--- src/rtl/seg_scan_pkg.sv ---
// Shared types and constants for the seven-segment scan controller.
// Optional feature macro: SEG_SCAN_LZ_BLANK_EN (leading-zero blanking).
package seg_scan_pkg;

    typedef enum logic [1:0] {
        SHOW_A = 2'd0,
        PEND_B = 2'd1,
        SHOW_B = 2'd2
    } scan_state_t;

    localparam int         NUM_DIGITS = 4;
    localparam logic [3:0] AN_OFF     = 4'b1111;
    localparam logic       DP_OFF     = 1'b1;

    // Pick nibble 'idx' out of a packed four-digit value (digit 0 = [3:0]).
    function automatic logic [3:0] nibble_sel(input logic [15:0] v, input logic [1:0] idx);
        logic [3:0] n;
        case (idx)
            2'd0:    n = v[3:0];
            2'd1:    n = v[7:4];
            2'd2:    n = v[11:8];
            default: n = v[15:12];
        endcase
        return n;
    endfunction

    // Mask of digits that count as leading zeros: zero nibble, no non-zero
    // digit above it, and no decimal point of its own. Digit 0 is never masked.
    function automatic logic [3:0] lz_mask(input logic [15:0] v, input logic [3:0] dpb);
        logic [3:0] m;
        logic       higher_nz;
        m         = 4'b0000;
        higher_nz = 1'b0;
        for (int i = NUM_DIGITS - 1; i >= 1; i--) begin
            if (v[i*4 +: 4] != 4'h0) begin
                higher_nz = 1'b1;
            end else if (!higher_nz && !dpb[i]) begin
                m[i] = 1'b1;
            end
        end
        return m;
    endfunction

endpackage

--- src/rtl/seg_slot_timer.sv ---
// Slot timer for the display scan: per-slot cycle counter, digit index and
// a strobe marking the last cycle of a complete four-digit frame.
module seg_slot_timer
    import seg_scan_pkg::*;
#(
    parameter int DIGIT_CYCLES = 1024,
    parameter int CW           = $clog2(DIGIT_CYCLES)
) (
    input  logic          CLK,
    input  logic          RST,
    output logic [CW-1:0] slot_cnt,
    output logic [1:0]    digit_idx,
    output logic          frame_end
);

    localparam logic [CW-1:0] SLOT_LAST = CW'(DIGIT_CYCLES - 1);

    logic slot_wrap;

    assign slot_wrap = (slot_cnt == SLOT_LAST);
    assign frame_end = slot_wrap && (digit_idx == 2'(NUM_DIGITS - 1));

    // Count cycles within a slot and step to the next digit when the slot wraps.
    always_ff @(posedge CLK) begin
        if (RST) begin
            slot_cnt  <= '0;
            digit_idx <= 2'd0;
        end else if (slot_wrap) begin
            slot_cnt  <= '0;
            digit_idx <= digit_idx + 2'd1;
        end else begin
            slot_cnt  <= slot_cnt + CW'(1);
        end
    end

endmodule

--- src/rtl/seg_scan_ctrl.sv ---
// Display scan scheduler: shares a 4-digit active-low seven-segment display
// between live channel A and a latched channel B message, switching owner
// only at frame boundaries. Each slot opens with a blanking interval.
// Optional feature macro: SEG_SCAN_LZ_BLANK_EN (leading-zero blanking).
module seg_scan_ctrl
    import seg_scan_pkg::*;
#(
    parameter int DIGIT_CYCLES = 1024,
    parameter int BLANK_CYCLES = 64,
    parameter int HOLD_FRAMES  = 200
) (
    input  logic        CLK,
    input  logic        RST,
    input  logic [15:0] a_val,
    input  logic [3:0]  a_dp,
    input  logic        b_req,
    input  logic [15:0] b_val,
    input  logic [3:0]  b_dp,
    output logic        b_ack,
    output logic [3:0]  digit,
    output logic        dp,
    output logic [3:0]  AN,
    output logic        owner
);

    localparam int            CW         = $clog2(DIGIT_CYCLES);
    localparam int            FW         = $clog2(HOLD_FRAMES + 1);
    localparam logic [CW-1:0] BLANK_END  = CW'(BLANK_CYCLES);
    localparam logic [FW-1:0] LAST_FRAME = FW'(HOLD_FRAMES - 1);

    logic [CW-1:0] slot_cnt;
    logic [1:0]    digit_idx;
    logic          frame_end;

    scan_state_t   state, state_next;
    logic          owner_next;
    logic          ack_next;
    logic          latch_en;
    logic [FW-1:0] frame_cnt, frame_cnt_next;
    logic [15:0]   b_val_q;
    logic [3:0]    b_dp_q;
    logic          rst_q;

    logic [15:0]   src_val;
    logic [3:0]    src_dp;
    logic [3:0]    nib;
    logic          lz_blank;
    logic [3:0]    an_next;
    logic          dp_next;

    seg_slot_timer #(
        .DIGIT_CYCLES (DIGIT_CYCLES),
        .CW           (CW)
    ) u_timer (
        .CLK       (CLK),
        .RST       (RST),
        .slot_cnt  (slot_cnt),
        .digit_idx (digit_idx),
        .frame_end (frame_end)
    );

    // Remember that the previous edge was in reset so a request held across
    // reset release is not acknowledged on the release cycle.
    always_ff @(posedge CLK) begin
        rst_q <= RST;
    end

    // Ownership FSM: accept a B request, wait for a frame boundary, hold B for
    // a fixed number of frames, then hand the display back to A.
    always_comb begin
        state_next     = state;
        owner_next     = owner;
        ack_next       = 1'b0;
        latch_en       = 1'b0;
        frame_cnt_next = frame_cnt;
        case (state)
            SHOW_A: begin
                if (b_req && !rst_q) begin
                    ack_next   = 1'b1;
                    latch_en   = 1'b1;
                    state_next = PEND_B;
                end
            end
            PEND_B: begin
                if (frame_end) begin
                    owner_next     = 1'b1;
                    frame_cnt_next = '0;
                    state_next     = SHOW_B;
                end
            end
            SHOW_B: begin
                if (frame_end) begin
                    if (frame_cnt == LAST_FRAME) begin
                        owner_next = 1'b0;
                        state_next = SHOW_A;
                    end else begin
                        frame_cnt_next = frame_cnt + FW'(1);
                    end
                end
            end
            default: begin
                state_next = SHOW_A;
                owner_next = 1'b0;
            end
        endcase
    end

    // FSM state register together with the registered owner, ack and frame count.
    always_ff @(posedge CLK) begin
        if (RST) begin
            state     <= SHOW_A;
            owner     <= 1'b0;
            b_ack     <= 1'b0;
            frame_cnt <= '0;
        end else begin
            state     <= state_next;
            owner     <= owner_next;
            b_ack     <= ack_next;
            frame_cnt <= frame_cnt_next;
        end
    end

    // Capture the channel B message on the edge that raises b_ack; reset discards it.
    always_ff @(posedge CLK) begin
        if (RST) begin
            b_val_q <= 16'h0000;
            b_dp_q  <= 4'h0;
        end else if (latch_en) begin
            b_val_q <= b_val;
            b_dp_q  <= b_dp;
        end
    end

    // Select the owner's source and build next anode/dp values for this slot position.
    always_comb begin
        src_val = owner ? b_val_q : a_val;
        src_dp  = owner ? b_dp_q  : a_dp;
        nib     = nibble_sel(src_val, digit_idx);
`ifdef SEG_SCAN_LZ_BLANK_EN
        lz_blank = lz_mask(src_val, src_dp) [digit_idx];
`else
        lz_blank = 1'b0;
`endif
        an_next = AN_OFF;
        dp_next = DP_OFF;
        if ((slot_cnt >= BLANK_END) && !lz_blank) begin
            an_next = ~(4'b0001 << digit_idx);
            dp_next = ~src_dp[digit_idx];
        end
    end

    // Register the display drive so outputs lag the counter by one cycle.
    always_ff @(posedge CLK) begin
        if (RST) begin
            AN    <= AN_OFF;
            dp    <= DP_OFF;
            digit <= 4'h0;
        end else begin
            AN    <= an_next;
            dp    <= dp_next;
            digit <= nib;
        end
    end

endmodule

--- config.mk ---
export PLATFORM = asap7
export DESIGN_NAME = seg_scan_ctrl
export DESIGN_NICKNAME = d
export VERILOG_FILES = /design/src/rtl/seg_scan_pkg.sv /design/src/rtl/seg_slot_timer.sv /design/src/rtl/seg_scan_ctrl.sv
export SDC_FILE = /design/constraint.sdc
export NUM_CORES = 1
export LEC_CHECK = 0
export BUFFER_PORTS_ARGS = -buffer_cell BUFx3_ASAP7_75t_R
export CORE_AREA = 0.8 0.8 8.9 9.1
export CORNER = BC
export DETAILED_ROUTE_END_ITERATION = 10
export DIE_AREA = 0 0 9.7 9.9
export PLACE_DENSITY = 0.82
export SLEW_MARGIN = 30
export SYNTH_ARGS = -nofsm -noshare
export SYNTH_HDL_FRONTEND = slang
export SYNTH_SLANG_ARGS = --single-unit
--- constraint.sdc ---
# times in ps, capacitances in fF
create_clock -name CLK -period 590 [get_ports CLK]
set_input_delay 0 -clock CLK [delete_from_list [all_inputs] [get_ports CLK]]
set_output_delay 0 -clock CLK [all_outputs]
set_load 2 [all_outputs]
After elaboration in Yosys (flattened, before gate mapping):

Index checks and enable logic that the tools add are counted.

* flip-flop bits (word level): 54
* word-level logic and storage cells: 65
* output and inout port bits: 11
* input port bits: 43

* shifts and indexed selects: 1
* magnitude comparators: 2
* mux-type cells: 20
* equal/unequal tests: 12
* add/subtract/negate cells: 3
* bitwise gates (word level): 4
* reduce and logical (&&, ||, !) cells: 11

Operators with widths (number)
* $mux W8: 3
* $mux W16: 1
* $pmux W8 S2: 1
* $pmux W4 S3: 1
* $reduce_and A4 Y1: 3
* $add A10 B1 Y10 const B: 1
* $eq A10 B10 Y1 const B: 1
* $ge A10 B7 Y1 const B: 1
* $ne A2 B2 Y1 const B: 5
* $add A8 B1 Y8 const B: 1
* $eq A8 B8 Y1 const B: 1
* $mux W2: 4
* $eq A2 B2 Y1 const B: 3
* $mux W1: 6
* $pmux W2 S3: 1
* $eq A2 B1 Y1 const B: 2
* $logic_not A2 Y1: 2
* $mux W4: 1
* $not A4 Y4: 1
* $reduce_or A2 Y1: 2
* $shl A1 B2 Y4 const A: 1
* $lt A2 B3 Y1 const B: 1
* $not A1 Y1: 3
* $pmux W1 S3: 1
* other kinds (5): 6

Longest topological paths before layout:

* word-level depth: 4
* depth in mapped cells: 6
* mapped depth without buffers: 5

Modules after synthesis:

From an unflattened synthesis, not the netlist that was laid out.

* cell total of the unflattened synthesis: 311
* area, all modules: 39.279 um^2

By module, submodules not included
* seg_scan_ctrl: cells each 252, seq. area each 12.247 um^2, times used 1, area an instance 31.682 um^2
* seg_slot_timer: cells each 59, seq. area each 3.499 um^2, times used 1, area an instance 7.596 um^2

Worst setup path before layout:

No wires, ideal clock.

* path kind: register to register
* from: register u_timer.slot_cnt[0]
* to: register frame_cnt[0]
* arrival time: 196.1 ps
* path buffers: 1
* slack: 378.8 ps
* cell stages (with the launch flop): 7
* library setup time: 15.1 ps
* cells stage by stage: DFFHQNx1 -> OR5x2 -> OR4x2 -> NOR2x2 -> BUFx6f -> AND4x2 -> AO21x2

* word-level cells in the longest chain between the ends: 4

RTL lines
* start: declaration: RTL line seg_slot_timer.sv:11 `output logic [CW-1:0] slot_cnt,`
* start signal: assignment: RTL line seg_slot_timer.sv:32 `slot_cnt <= slot_cnt + CW'(1);`
* $eq A10 B10 Y1 *: RTL line seg_slot_timer.sv:20 `assign slot_wrap = (slot_cnt == SLOT_LAST);`
* $logic_and A1 B1 Y1 *: RTL line seg_slot_timer.sv:21 `assign frame_end = slot_wrap && (digit_idx == 2'(NUM_DIGITS - 1));`
* $ne A2 B2 Y1 (no source line)
* $reduce_and A4 Y1 (no source line) *
* end signal: assignment: RTL line seg_scan_ctrl.sv:119 `frame_cnt <= frame_cnt_next;`
* end: declaration: RTL line seg_scan_ctrl.sv:39 `logic [FW-1:0] frame_cnt, frame_cnt_next;`

Every way passes the cells marked *; elsewhere a longest branch is shown, timed or not.
A chain may end at the register's enable or synchronous reset.

Worst setup path in the final report:

* from: register owner
* to: register digit[0]

* word-level cells in the longest chain between the ends: 2

RTL lines
* start: declaration: RTL line seg_scan_ctrl.sv:23 `output logic owner`
* start signal: assignment: RTL line seg_scan_ctrl.sv:117 `owner <= owner_next;`
* $mux W16: RTL line seg_scan_ctrl.sv:136 `src_val = owner ? b_val_q : a_val;`
* $pmux W4 S3: RTL line seg_scan_pkg.sv:18 `case (idx)`
* end signal: assignment: RTL line seg_scan_ctrl.sv:161 `digit <= nib;`
* end: declaration: RTL line seg_scan_ctrl.sv:20 `output logic [3:0] digit,`

Every way passes these cells.

==> results.json <==
{
  "outcome": "completed",
  "worst_ep_required_time_ps": 626,
  "fmax_mhz": 3600,
  "fin_tns_setup_ps": 0,
  "drv_cap": 0,
  "synth-main-ff-cell": "DFFHQNx1",
  "placement_rows": 30,
  "clock-sinks": 54,
  "die-area_um2": 96.0,
  "drt-total-wl_um": 786,
  "mostFrequentLayoutCells": "BUFx2 (80), DFFHQNx1 (54), BUFx3 (53)",
  "yosys.area.top_type_share_pct": 41.6,
  "cts_buffer_depth": 2,
  "endpoint_kind": "flop",
  "synth-compound-area-share_pct": 22.7,
  "die_w_um": 9.70,
  "slowest_stage": "DFFHQNx1",
  "finalSetupViolCount": 0,
  "grt_setup_unrepaired": "no",
  "syn-cell-area_um2": 37.9,
  "startpoint_type": "flop",
  "hpwl_um": 480,
  "die_h_um": 9.90,
  "async_flop_share_pct": 0,
  "power_leakage_nw": 31.2,
  "drcViolationCount": 0,
  "n_antenna_cell": 0,
  "gp_congestion": 0.567,
  "final_common_cell": "BUFx2",
  "hp-start": "a_val[9]",
  "seq_area_frac_synth_pct": 41.6,
  "rr_endpoint": "digit[0]",
  "num_io_pins": 54,
  "h-tree-depth": 2,
  "cp_max_fo": 32,
  "min_period_over_period_pct": 47.0,
  "grt.total_usage_pct": 10.3,
  "fin_skew_ps": 4.76,
  "grt_max_degree": 43,
  "drt-initial-drc-count": 57,
  "ys_ff_latch": 54,
  "syn_inst": 296,
  "yosysTopAreaCell": "DFFHQNx1",
  "synthAdderAreaFrac_pct": 0,
  "drive_above_1_share_pct": 51.8,
  "min_to": "digit[1]",
  "cts_resized": 0,
  "r2r-start": "owner",
  "clockRootBuffer": "BUFx2",
  "synth.distinct_cells": 29,
  "placed_cells": 390,
  "clk_latency_ps": 45,
  "start_util_pct": 58.1,
  "avgSynthCellArea_um2": 0.128,
  "synthSimpleGateAreaFrac_pct": 27.4,
  "tightest_slew_ps": 187,
  "crit_buf_inv": 3,
  "grt_pass1_vias": 2968,
  "cts_setup_buffers": 0,
  "postPlaceCellArea_um2": 42.8,
  "clk_pin_slew_ps": 39,
  "routed_via_density": 6.62,
  "crit_family": "flip-flops",
  "grt_pass1_wl_mm": 1.32,
  "reg2regPathDepth": 7,
  "ir_drop_uv": 1660,
  "cts_inserted_buffers": 5,
  "final_max_slew_viol_count": 0,
  "hold-path-cell-count": 6,
  "hold_viol_final": 0,
  "power_mw": 0.257,
  "ant_nets": 0,
  "ys_warn_count": 1,
  "synth_nets": 339,
  "path_cells": "INVx1, NAND2x1, OAI21x1, OA211x2, BUFx2, AOI211x1, BUFx2",
  "path_common_cell": "BUFx2",
  "slew_headroom_pct": 41.6,
  "wire_per_inst_um": 1.66,
  "synth_xor_area_share_pct": 0.847,
  "tritoncts": "done",
  "vias": 3129,
  "grt-ovfl-total": 0,
  "finalInstanceArea_um2": 49.0,
  "fin_cells": 473,
  "max_stage_delay_ps": 120,
  "fin_nets": 455,
  "cts_hold_buf": 75,
  "io_buffers": 53,
  "netlist_top_cells_area": "DFFHQNx1 (42%), OA211x2 (12%), NAND2x1 (9.9%)",
  "drtPass1Iterations": 2,
  "worst_hold_path_type": "input port to flop",
  "fin_crit_ps": 277,
  "area_delta_synth_final_pct": 29.3,
  "reg2reg_slack_ps": 313,
  "crit_type": "flop to flop",
  "synth_comb_area_leader": "simple AND/OR/NAND/NOR gates",
  "p_per_area_nw_per_um2": 5250,
  "core_um2": 65.2,
  "arrival_ps": 313
}
-- through the flow --
step                utilization [%]  hold WS [ps]  worst slack, ps
floorplan                         -         -9.20              379
global placement               65.7          21.5              342
detailed placement             65.7          21.2              349
CTS                            75.1          2.66              316
global route                   75.1          1.90              301
finish                         75.1          3.99              313
-- worst reg2reg max path: stages (launching register included) --
cell and delay [ps]:
DFFHQNx1 120, INVx1 50, NAND2x1 25, OAI21x1 10, OA211x2 23, BUFx2 15
AOI211x1 10, BUFx2 16
-- per-layer routing --
layer / track usage [%] / wire length [µm] / part of all wire, % / vias up
M5: 2.54 / 28 / 3.6 / 0
M7: 0 / 0 / 0 / -
M1: - / - / - / 1262
M3: 21.9 / 390 / 50 / 225
M4: 2.48 / 75 / 9.5 / 37
M2: 23.0 / 291 / 37 / 1605
M6: 0 / 0 / 0 / 0
-- synthesized netlist by cell type, types with 2 or more instances --
cell / number
AO32x1: 3
OAI21x1: 5
OA21x2: 4
BUFx2: 18
OA211x2: 39
XOR2x2: 2
AO33x2: 3
AND4x1: 3
AO21x2: 7
OR5x1: 2
OR3x1: 17
OR4x1: 3
DFFHQNx1: 54
NOR2x1: 10
NAND2x1: 43
AO21x1: 10
AND2x2: 8
OR4x2: 2
OR2x2: 8
AOI211x1: 2
AND3x1: 13
AOI21x1: 3
INVx1: 31
-- final cells by class --
cell class	count	area [µm²]
multi-input combinational	192	19.3
inverter	31	1.36
clock buffer	5	0.365
timing repair buffer	128	10.1
sequential	54	15.7
fill	313	16.2
tap	60	1.75
clock inverter	3	0.306
-- sequential cells by signal (all words and copies together), names as in the netlist --
register	flops
state	2
b_val_q	16
frame_cnt	8
owner	1
b_ack	1
digit	4
AN	4
dp	1
u_timer.digit_idx	2
rst_q	1
b_dp_q	4
u_timer.slot_cnt	10
-- power by group --
part / internal [mW] / leakage, nW / total [mW] / switching (mW)
registers: 0.144 / 8.59 / 0.148 / 0.00445
logic: 0.0277 / 22.1 / 0.0436 / 0.0159
clock network: 0.0165 / 0.462 / 0.0653 / 0.0489
-- logic make-up after synthesis --
logic type	count (synthesis)
flops	54
xor+xnor	2
buf+inv	50
simple gates	114
compound gates	76
-- how the worst max path moves through the flow --
stage / depth (start not counted) / startpoint / end
2_1_floorplan: 6 / u_timer.slot_cnt[0] / frame_cnt[0]
3_3_place_gp: 3 / state[1] / b_val_q[13]
3_5_place_dp: 5 / owner / digit[0]
4_1_cts: 7 / owner / digit[0]
5_1_grt: 7 / owner / digit[0]
6_report: 7 / owner / digit[0]
No activity file was read; power rests on OpenSTA's default activity.
